## src/rtl/hazard_ctrl_mc.sv

```systemverilog
// Pipeline hazard controller: multi-cycle load-use stalls, store-data exemption,
// branch flush, memory-busy freeze and a saturating stall-cycle counter.
module hazard_ctrl_mc #(
    parameter int REG_AW    = 5,
    parameter int MEM_LAT   = 2,
    parameter int STORE_FWD = 1,
    parameter int CNT_W     = 16
) (
    input  logic              clk,
    input  logic              rst_n,
    input  logic [REG_AW-1:0] i_id_rs1,
    input  logic [REG_AW-1:0] i_id_rs2,
    input  logic              i_id_use_rs1,
    input  logic              i_id_use_rs2,
    input  logic              i_id_is_store,
    input  logic [REG_AW-1:0] i_ex_rd,
    input  logic              i_ex_mem_read,
    input  logic              i_ex_branch_tkn,
    input  logic              i_mem_busy,
    output logic              o_pc_write,
    output logic              o_if_id_write,
    output logic              o_id_ex_bubble,
    output logic              o_if_id_flush,
    output logic [CNT_W-1:0]  o_stall_cycles
);

    localparam int CW = (MEM_LAT < 1) ? 1 : $clog2(MEM_LAT + 1);

    localparam logic [0:0] S_IDLE  = 1'b0;
    localparam logic [0:0] S_STALL = 1'b1;

    logic [0:0]       r_state;
    logic [0:0]       w_state_nxt;
    logic [CW-1:0]    r_cnt;
    logic [CW-1:0]    w_cnt_nxt;
    logic [CNT_W-1:0] r_stall_cycles;

    logic          w_h1;
    logic          w_h2;
    logic          w_haz;
    logic          w_rs2_only;
    logic          w_sub;
    logic [CW-1:0] w_need;

    logic w_pc_write;
    logic w_if_id_write;
    logic w_bubble;
    logic w_flush;

    assign w_h1       = i_id_use_rs1 && (i_id_rs1 == i_ex_rd);
    assign w_h2       = i_id_use_rs2 && (i_id_rs2 == i_ex_rd);
    assign w_haz      = i_ex_mem_read && (i_ex_rd != '0) && (w_h1 || w_h2);
    assign w_rs2_only = w_h2 && !w_h1 && i_id_is_store;
    // Store data is forwarded at MEM, so a data-only dependency waits one cycle less.
    assign w_sub      = (STORE_FWD != 0) && w_rs2_only;
    assign w_need     = CW'(MEM_LAT) - CW'(w_sub);

    always_comb begin
        w_pc_write    = 1'b1;
        w_if_id_write = 1'b1;
        w_bubble      = 1'b0;
        w_flush       = 1'b0;
        w_state_nxt   = r_state;
        w_cnt_nxt     = r_cnt;
        if (i_mem_busy) begin
            w_pc_write    = 1'b0;
            w_if_id_write = 1'b0;
        end else if (i_ex_branch_tkn) begin
            w_flush     = 1'b1;
            w_bubble    = 1'b1;
            w_state_nxt = S_IDLE;
            w_cnt_nxt   = '0;
        end else if (r_state == S_STALL) begin
            w_pc_write    = 1'b0;
            w_if_id_write = 1'b0;
            w_bubble      = 1'b1;
            w_cnt_nxt     = r_cnt - CW'(1);
            if (r_cnt <= CW'(1)) begin
                w_state_nxt = S_IDLE;
            end
        end else if (w_haz && (w_need != '0)) begin
            w_pc_write    = 1'b0;
            w_if_id_write = 1'b0;
            w_bubble      = 1'b1;
            if (w_need > CW'(1)) begin
                w_state_nxt = S_STALL;
                w_cnt_nxt   = w_need - CW'(1);
            end
        end
    end

    always_ff @(posedge clk or negedge rst_n) begin
        if (!rst_n) begin
            r_state <= S_IDLE;
            r_cnt   <= '0;
        end else begin
            r_state <= w_state_nxt;
            r_cnt   <= w_cnt_nxt;
        end
    end

    always_ff @(posedge clk or negedge rst_n) begin
        if (!rst_n) begin
            r_stall_cycles <= '0;
        end else if (!w_pc_write && (r_stall_cycles != '1)) begin
            r_stall_cycles <= r_stall_cycles + CNT_W'(1);
        end
    end

    // Reset overrides the Mealy outputs combinationally so the pipe holds immediately.
    assign o_pc_write     = rst_n && w_pc_write;
    assign o_if_id_write  = rst_n && w_if_id_write;
    assign o_id_ex_bubble = !rst_n || w_bubble;
    assign o_if_id_flush  = rst_n && w_flush;
    assign o_stall_cycles = r_stall_cycles;

endmodule

```

## config.mk

```make
export PLATFORM = ihp-sg13g2
export DESIGN_NAME = hazard_ctrl_mc
export DESIGN_NICKNAME = d
export VERILOG_FILES = /design/src/rtl/hazard_ctrl_mc.sv
export SDC_FILE = /design/constraint.sdc
export NUM_CORES = 1
export LEC_CHECK = 0
export ABC_AREA = 1
export BUFFER_PORTS_ARGS = -buffer_cell sg13g2_buf_4
export CORE_ASPECT_RATIO = 0.6
export CORE_MARGIN = 18
export CORE_UTILIZATION = 35
export CTS_CLUSTER_DIAMETER = 120
export DETAILED_ROUTE_END_ITERATION = 7
export PLACE_DENSITY = 0.61
export SLEW_MARGIN = 20
export SYNTH_ARGS = -nofsm -noshare
export SYNTH_HDL_FRONTEND = slang
export SYNTH_SLANG_ARGS = --single-unit
```

## constraint.sdc

```tcl
create_clock -name clk -period 4.6 [get_ports clk]
set_input_delay 1.15 -clock clk [delete_from_list [all_inputs] [get_ports clk]]
set_output_delay 1.15 -clock clk [all_outputs]
set_load 0.05 [all_outputs]
```

==> Word level (Yosys, flattened, before mapping) <==
Cells that the tools add are included.
{ "op_classes": {"mux": 19, "add_sub_neg": 4, "bitwise_logic": 1, "order_cmp": 2, "reduce_logical": 20, "n_eq_ne": 3} }
{ "op_table": {"columns": ["operator", "n"], "rows": [
  ["adder 16 x 1 -> 16 bit, second input constant", 1],
  ["inequality test 16 bit, second input constant", 1],
  ["two-way mux 1 bit", 15],
  ["equality test 5 bit", 2],
  ["logical AND 1 bit", 10],
  ["two-way mux 2 bit", 4],
  ["nonzero test 3 bit", 2],
  ["nonzero test 5 bit", 1],
  ["subtractor 2 x 1 -> 2 bit, second input constant", 2],
  ["logical NOT 1 bit", 3],
  ["AND reduction 3 bit", 1],
  ["> comparator 2 x 1 -> 1 bit, second input constant", 1],
  ["<= comparator 2 x 1 -> 1 bit, second input constant", 1],
  ["logical OR 1 bit", 2],
  ["nonzero test 2 bit", 1],
  ["subtractor 2 x 1 -> 2 bit, first input constant", 1],
  ["inverter 1 bit", 1]
]} }
{ "totals": {"out_inout_bits": 20, "register_bits": 19, "in_bits": 23, "elab_cells": 52} }

==> Depth between registers and ports, before layout <==
Gate-level depths: netlist of run 1.
{ "logic_depth": {"depth_word": 14, "mapped_depth": 13, "depth_no_buf": 11} }

==> Worst setup path after synthesis of run 1 <==
Ideal clock, no wire load.
{ "synth_path": {"kind": "input-to-output", "startpoint": "input i_ex_rd[3]", "endpoint": "output o_pc_write", "path_slack_ns": 0.888, "t_arrival_ns": 2.562, "cell_stages": 12, "path_cell_list": "inv_1 > o21ai_1 > nor2_1 > nand4_1 > nand2_1 > nand2_1 > nand2_1 > a21o_1 > buf_1 > buf_1 > nor2_1 > buf_1"} }
{ "synth_between": {"elab_chain_len": 13, "word_cells_on_any_way": 19, "classes_between": "1 x add/sub; 2 x eq/ne; 4 x mux; 12 x reduce/logical"} }
{ "synth_lines": {"columns": ["element", "line_no", "source"], "rows": [
  ["start, declared", "16", "input logic [REG_AW-1:0] i_ex_rd,"],
  ["equality test 5 bit", "50", "assign w_h1 = i_id_use_rs1 && (i_id_rs1 == i_ex_rd);"],
  ["logical AND 1 bit", "50", null],
  ["logical NOT 1 bit", "53", "assign w_rs2_only = w_h2 && !w_h1 && i_id_is_store;"],
  ["logical AND 1 bit (2 in a row)", "53", null],
  ["subtractor 2 x 1 -> 2 bit", "56", "assign w_need = CW'(MEM_LAT) - CW'(w_sub);"],
  ["nonzero test 2 bit", "81", "end else if (w_haz && (w_need != '0)) begin"],
  ["logical AND 1 bit (*)", "81", null],
  ["two-way mux 1 bit (*) (4 in a row)", null, null],
  ["logical AND 1 bit (*)", null, null],
  ["end, declared", "20", "output logic o_pc_write,"]
]} }
Mark *: on every way between the ends. The rest lies on a longest branch, timed or not.

==> Worst setup path in the final report of run 1 <==
{ "layout_path": {"startpoint": "input i_ex_rd[3]", "endpoint": "output o_if_id_write"} }
{ "layout_between": {"elab_chain_len": 13, "word_cells_on_any_way": 19, "classes_between": "1 x add/sub; 2 x eq/ne; 4 x mux; 12 x reduce/logical"} }
{ "layout_lines": {"columns": ["element", "line_no", "source"], "rows": [
  ["equality test 5 bit", "50", null],
  ["logical AND 1 bit", "50", null],
  ["logical NOT 1 bit", "53", null],
  ["logical AND 1 bit (2 in a row)", "53", null],
  ["subtractor 2 x 1 -> 2 bit", "56", null],
  ["nonzero test 2 bit", "81", null],
  ["logical AND 1 bit (*)", "81", null],
  ["two-way mux 1 bit (*)", "81", null],
  ["two-way mux 1 bit (*)", "73", "end else if (r_state == S_STALL) begin"],
  ["two-way mux 1 bit (*)", "68", "end else if (i_ex_branch_tkn) begin"],
  ["two-way mux 1 bit (*)", "65", "if (i_mem_busy) begin"],
  ["logical AND 1 bit (*)", "112", "assign o_if_id_write = rst_n && w_if_id_write;"],
  ["end, declared", "21", "output logic o_if_id_write,"]
]} }
Marks and branches as above.

==> run metrics, run 1 <==
cts repair resizes=0; 1st-iter DRT viols=45; Die ar.=0.01388 sq mm; # hold bufs at CTS=0; Slew headroom=0.8802; status=completed; post-detail-place hpwl=3887 um; skew final=0.004500 ns; Post-CTS Setup Inserts=0; Post-Syn Nets=194; leakage power=222.1 nW; area grow syn2layout=29.80%; routed len/inst=21.62 um; antenna cells=0; final WL=4777 um; power per cell area=167.2 mW/mm^2; synth warn=1; RSZ-0062 raised after global routing=no; Total Routing Usage GR=0.05198; # port buffers=42; Top FF cell, synth=dfrbpq_1; total CTS buffers=5; fmax=301.6 MHz; flops & latches, synth=19; Max H-tree Level=2; Reg clk slew, reported paths=0.04 ns; Min-Delay Path Class=reg -> reg; Worst setup SP type=input port; max-fanout violation count=0; Final Slew Violations=0; Critical Path RT=3.45 ns; ratio of cells with drive above 1 in the final layout=0.2805; max-cap viol count=0; worst-case clock buffer depth=2; via count=1,199; Hold Vio Cnt, Final=0; Fill cells=393; pre-CTS setup slack=1.263 ns; first-pass GRT wire length=7984 um; # DRC=0; post-route minimum period=3.315 ns; fin worst setup slack=1.285 ns; Worst EP arrival=2.17 ns; Via density=5.425; Die Wd=140.5 um; Worst-Skew Late Latency=0.19 ns; drt pass-1 iters=4; Final Setup Violations=0; Worst-Margin Slew=0.3005 ns; antenna violations before repair=0; synth unique cells=24; crit-path max FO=8; largest net degree at the start of global routing=9; Setup CP Type=in -> out; setup TNS=0 ns; Peak VDD IR=1.448 mV; area of the mapped netlist=0.002295 sq mm; period utilization=0.7208; grt ovf=0; cells after synthesis=171; DRT antenna net count=0; Root Driver=buf_4; initial core utilization=0.3643; post-layout util=0.4729; post-synthesis sequential area ratio=0.4056; area of the core=0.006300 sq mm; placement row count=16; CTS tree=done; GPL Wtd Cong=0.4911; Tapcells=0; number of global-route vias before repair=1,296; final total power=0.0004982 W; Avg Synthesized Cell Area=13.42 sq um; num ports=43; Die Y=98.73 um; Worst Setup End Kind=output pin; clock sink count=19; nets@finish=245
==> cell usage in the layout, fill, tap and decap left out, drive strengths merged <==
master / Yosys / layout
a21o: 1 / 1
a21oi: 4 / 4
a22oi: 3 / 3
and3: 1 / 1
buf: 5 / 54
dfrbpq: 19 / 19
inv: 20 / 21
nand2: 45 / 45
nand2b: 1 / 1
nand3: 21 / 21
nand3b: 1 / 1
nand4: 2 / 2
nor2: 12 / 12
nor2b: 8 / 8
nor3: 8 / 8
nor4: 1 / 1
o21ai: 6 / 6
or2: 1 / 1
xnor2: 6 / 6
xor2: 6 / 6
==> power breakdown <==
part | switching [W] | internal, W
logic | 0.0000806 | 0.0000581
clock network | 0.0000400 | 0.0000406
registers | 0.0000219 | 0.000257
==> critical path, stage by stage <==
cell	delay, ns
buf_4	0.06
inv_1	0.07
o21ai_1	0.08
nor2_1	0.07
nand4_1	0.14
nand2_1	0.07
nand2_1	0.07
nand2_1	0.05
a21o_1	0.20
nor2_1	0.09
buf_4	0.12
==> cell families (layout without fill, tap and decap cells) <==
logic type	count (synthesis)	after routing	share of synthesized area
AOI/OAI and AO/OA	14	14	0.05924
and+or+nand+nor	101	101	0.3882
buffers and inverters	25	75	0.07115
DFF	19	19	0.4056
xor gates and xnor gates	12	12	0.07589
==> sequential cells by signal, summed over array words and instances (netlist names) <==
register and cells:
r_cnt 2, o_stall_cycles 16, r_state 1
==> per-stage QoR <==
step	hold WS (ns)	cell area, sq um	cells
after floorplan	0.2905	2295	171
after global placement	0.3001	2901	215
final	0.3154	2979	221
after CTS	0.3202	2979	221
after global routing	0.3345	2979	221
after detailed placement	0.3072	2901	215
==> cell type report <==
class / count / area [sq um] / share of cell area
repair buffers: 49 / 660.4 / 0.2217
inverters: 20 / 108.9 / 0.03654
clock inverters: 1 / 5.443 / 0.001827
clock buffers: 5 / 72.58 / 0.02436
flip-flops and latches: 19 / 930.8 / 0.3124
multi-input cells: 127 / 1201 / 0.4032
==> path summary, 6_finish.rpt <==
| path | slack (ns) | cells after the start | from | end |
|---|---|---|---|---|
| worst min register to register | 0.32 | 2 | o_stall_cycles[8] | o_stall_cycles[8] |
| worst min-delay path | 0.32 | 2 | o_stall_cycles[8] | o_stall_cycles[8] |
| worst max register to register | 2.14 | 12 | o_stall_cycles[0] | o_stall_cycles[10] |
| min in group asynchronous | 1.17 | 1 | rst_n | o_stall_cycles[13] |
| max in group asynchronous | 3.12 | 2 | rst_n | o_stall_cycles[7] |
| worst max-delay path | 1.28 | 11 | i_ex_rd[3] | o_if_id_write |
==> per-layer routing <==
metal,vias up,global-route usage,routed length (um)
Metal2,525,0.1259,2527
Metal5,-,0,0
Metal4,0,0,26
Metal1,666,-,-
Metal3,8,0.08726,2223
==> Yosys cell counts (2+ instances only) <==
| cell type | number | area (sq um) |
|---|---|---|
| xor2_1 | 6 | 87.09 |
| nand4_1 | 2 | 21.77 |
| nand3_1 | 21 | 190.5 |
| inv_1 | 20 | 108.9 |
| nor3_2 | 3 | 48.99 |
| xnor2_1 | 6 | 87.09 |
| nand2_1 | 33 | 239.5 |
| a21oi_1 | 4 | 36.29 |
| o21ai_1 | 6 | 54.43 |
| nor2_1 | 12 | 87.09 |
| dfrbpq_1 | 19 | 930.8 |
| nor3_1 | 5 | 45.36 |
| a22oi_1 | 3 | 32.55 |
| nor2b_1 | 8 | 72.58 |
| buf_1 | 3 | 21.77 |
| nand2_2 | 12 | 130.6 |
(Power assumes the default switching activity.)
==> run 2: changes to the inputs <==
--- a/config.mk
+++ b/config.mk
@@ -12,7 +12,7 @@
 export CORE_UTILIZATION = 35
 export CTS_CLUSTER_DIAMETER = 120
 export DETAILED_ROUTE_END_ITERATION = 7
-export PLACE_DENSITY = 0.61
+export PLACE_DENSITY = 0.64
 export SLEW_MARGIN = 20
 export SYNTH_ARGS = -nofsm -noshare
 export SYNTH_HDL_FRONTEND = slang
==> constraint.sdc (replaced) <==
create_clock -name clk -period 3 [get_ports clk]
set_input_delay 0.75 -clock clk [delete_from_list [all_inputs] [get_ports clk]]
set_output_delay 0.75 -clock clk [all_outputs]
set_load 0.05 [all_outputs]
==> run 2 against run 1 <==
- hold slack worse by 0.0028 ns
- clock skew down 0.0024 ns
- count of clock-buffer cells in the layout unchanged
- largest power group unchanged
==> run metrics, run 2 (synthesis gave the netlist of run 1 again) <==
max-fanout violation count=0 (unchanged); max-cap viol count=0 (unchanged); Max H-tree Level=2 (unchanged); initial core utilization=0.3643 (unchanged); cts repair resizes=0 (unchanged); Crit path largest cell delay=0.19 ns (about the same); Total Routing Usage GR=0.04915 (-0.002826); status=completed; R2R setup slack=0.99 ns (-1.15 ns); Peak VDD IR=3.693 mV (+150%); GPL Wtd Cong=0.4916 (+0.10%); post-layout util=0.4752 (+0.002304); largest net degree at the start of global routing=9 (unchanged); 1st-iter DRT viols=51 (+13%); most frequent cells in the layout=buf_4, nand2_1, inv_1, nand3_1, dfrbpq_1; Die Y=98.73 um (unchanged); Hold Path End=o_stall_cycles[3]; Final Non-Filler Cells=223 (+0.90%); period utilization=0.8268; drt pass-1 iters=4 (unchanged); Worst-Skew Late Latency=0.19 ns (about the same); Largest register FFs=16 (unchanged); antenna cells=0 (unchanged); total CTS buffers=5 (unchanged); final WL=4586 um (-4.0%); crit-path max FO=8 (unchanged); critical path, cell by cell=buf_4 -> inv_1 -> o21ai_1 -> nor2_1 -> nand4_1 -> nand2_1 -> nand2_1 -> nand2_1 -> a21o_1 -> nor2_1 -> buf_4; Worst Setup End Kind=output pin; area grow syn2layout=30.43%; Post-CTS Setup Inserts=0 (unchanged); skew final=0.002118 ns (-0.002382 ns); Hold Vio Cnt, Final=0 (unchanged); Worst-Margin Slew=0.2124 ns (-0.08807 ns); Via density=5.318 (-2.0%); via count=1,186 (-1.1%); placement row count=16 (unchanged); Worst EP arrival=1.73 ns (-0.44 ns); Root Driver=buf_4; worst hold start=o_stall_cycles[3]; Die ar.=0.01388 sq mm (unchanged); RSZ-0062 raised after global routing=no; Slew headroom=0.9153 (+0.03512); nets@finish=247 (+0.82%); CP top delay family=simple AND/OR/NAND/NOR gates; Reg clk slew, reported paths=0.04 ns (about the same); Worst setup SP type=input port; Tapcells=0 (unchanged); ratio of cells with drive above 1 in the final layout=0.2780 (-0.002516); # port buffers=42 (unchanged); post-detail-place hpwl=3829 um (-1.5%); Crit path buffers/inverters=3 (unchanged); reg2reg path depth=11 (-1); area of the core=0.006300 sq mm (unchanged); cell mode on critical path=nand2_1; Final Slew Violations=0 (unchanged); # hold bufs at CTS=0 (unchanged); # DRC=0 (unchanged); CTS tree=done; Die Wd=140.5 um (unchanged); fmax=403.1 MHz; final total power=0.0007564 W (+52%); Min-Delay Path Class=reg -> reg; Inst Count DP=217 (+0.93%); power per cell area=252.7 mW/mm^2 (+51%); grt ovf=0 (unchanged); Setup CP Type=in -> out; first-pass GRT wire length=7509 um (-5.9%); DRT antenna net count=0 (unchanged); num ports=43 (unchanged); routed len/inst=20.57 um (-4.9%); number of global-route vias before repair=1,262 (-2.6%); worst hold stages=2 (unchanged); Crit-path slowest cell=a21o_1; commonest non-fill, non-tap cell in the layout=buf_4; Fill cells=389 (-1.0%); reg2reg end=o_stall_cycles[7]; leakage power=221.5 nW (-0.26%); post-route minimum period=2.481 ns; worst-case clock buffer depth=2 (unchanged); antenna violations before repair=0 (unchanged); worst r2r src=o_stall_cycles[0]; Critical Path RT=2.25 ns (-1.20 ns); clock sink count=19 (unchanged); setup TNS=0 ns (unchanged); Final Setup Violations=0 (unchanged)
run 2: cell types whose count changed in the layout (fill, tap and decap cells not counted), sizes merged:
cell  change
buf       +2
run 2: per-stage QoR:
stage	hold WS (ns)	setup slack, ns	area [sq um]
finish	0.3126	0.5195	2994
global route	0.3246	0.4150	2994
CTS	0.3167	0.5138	2994
detailed placement	0.3044	0.5175	2916
global placement	0.2971	0.5162	2916
floorplan	0.2905	0.08816	2295
run 2: where the power goes:
group	internal (W)	switching, W
combinational	0.0000893	0.000121
sequential	0.000394	0.0000323
clock	0.0000622	0.0000579
run 2: worst max path at each step:
| stage | cells after the start | slack (ns) | endpoint | start |
|---|---|---|---|---|
| after global placement | 10 | 0.52 | o_pc_write | i_ex_rd[4] |
| final | 11 | 0.52 | o_if_id_write | i_ex_rd[3] |
| after detailed placement | 11 | 0.52 | o_if_id_write | i_ex_rd[3] |
| after floorplan | 12 | 0.09 | o_pc_write | i_ex_rd[3] |
| after CTS | 11 | 0.51 | o_if_id_write | i_ex_rd[3] |
| after global routing | 11 | 0.41 | o_if_id_write | i_ex_rd[3] |
run 2: area by class of cell:
| type | instances | area (sq um) | area share |
|---|---|---|---|
| Timing Repair Buffer | 51 | 675.0 | 0.2255 |
| Clock inverter | 1 | 5.443 | 0.001818 |
| Inverter | 20 | 108.9 | 0.03636 |
| Sequential cell | 19 | 930.8 | 0.3109 |
| Clock buffer | 5 | 72.58 | 0.02424 |
| Multi-Input combinational cell | 127 | 1201 | 0.4012 |
run 2: worst register-to-register path: stages (launching register included):
cell and delay, ns:
dfrbpq_1 0.25, nand2_2 0.10, nor3_2 0.16, nand4_1 0.23
nor3_2 0.19, nand3_1 0.23, nor3_2 0.15, nand3_1 0.14
buf_1 0.18, buf_1 0.15, nand3_1 0.06, nand2_1 0.05
run 2: layer usage:
| layer | global-route usage | vias up | part of all wire | wire length [um] |
|---|---|---|---|---|
| Metal1 | - | 669 | - | - |
| Metal2 | 0.1016 | 509 | 0.48 | 2200 |
| Metal3 | 0.09519 | 8 | 0.52 | 2363 |
| Metal4 | 0 | 0 | 0.0050 | 23 |
| Metal5 | 0 | - | 0 | 0 |
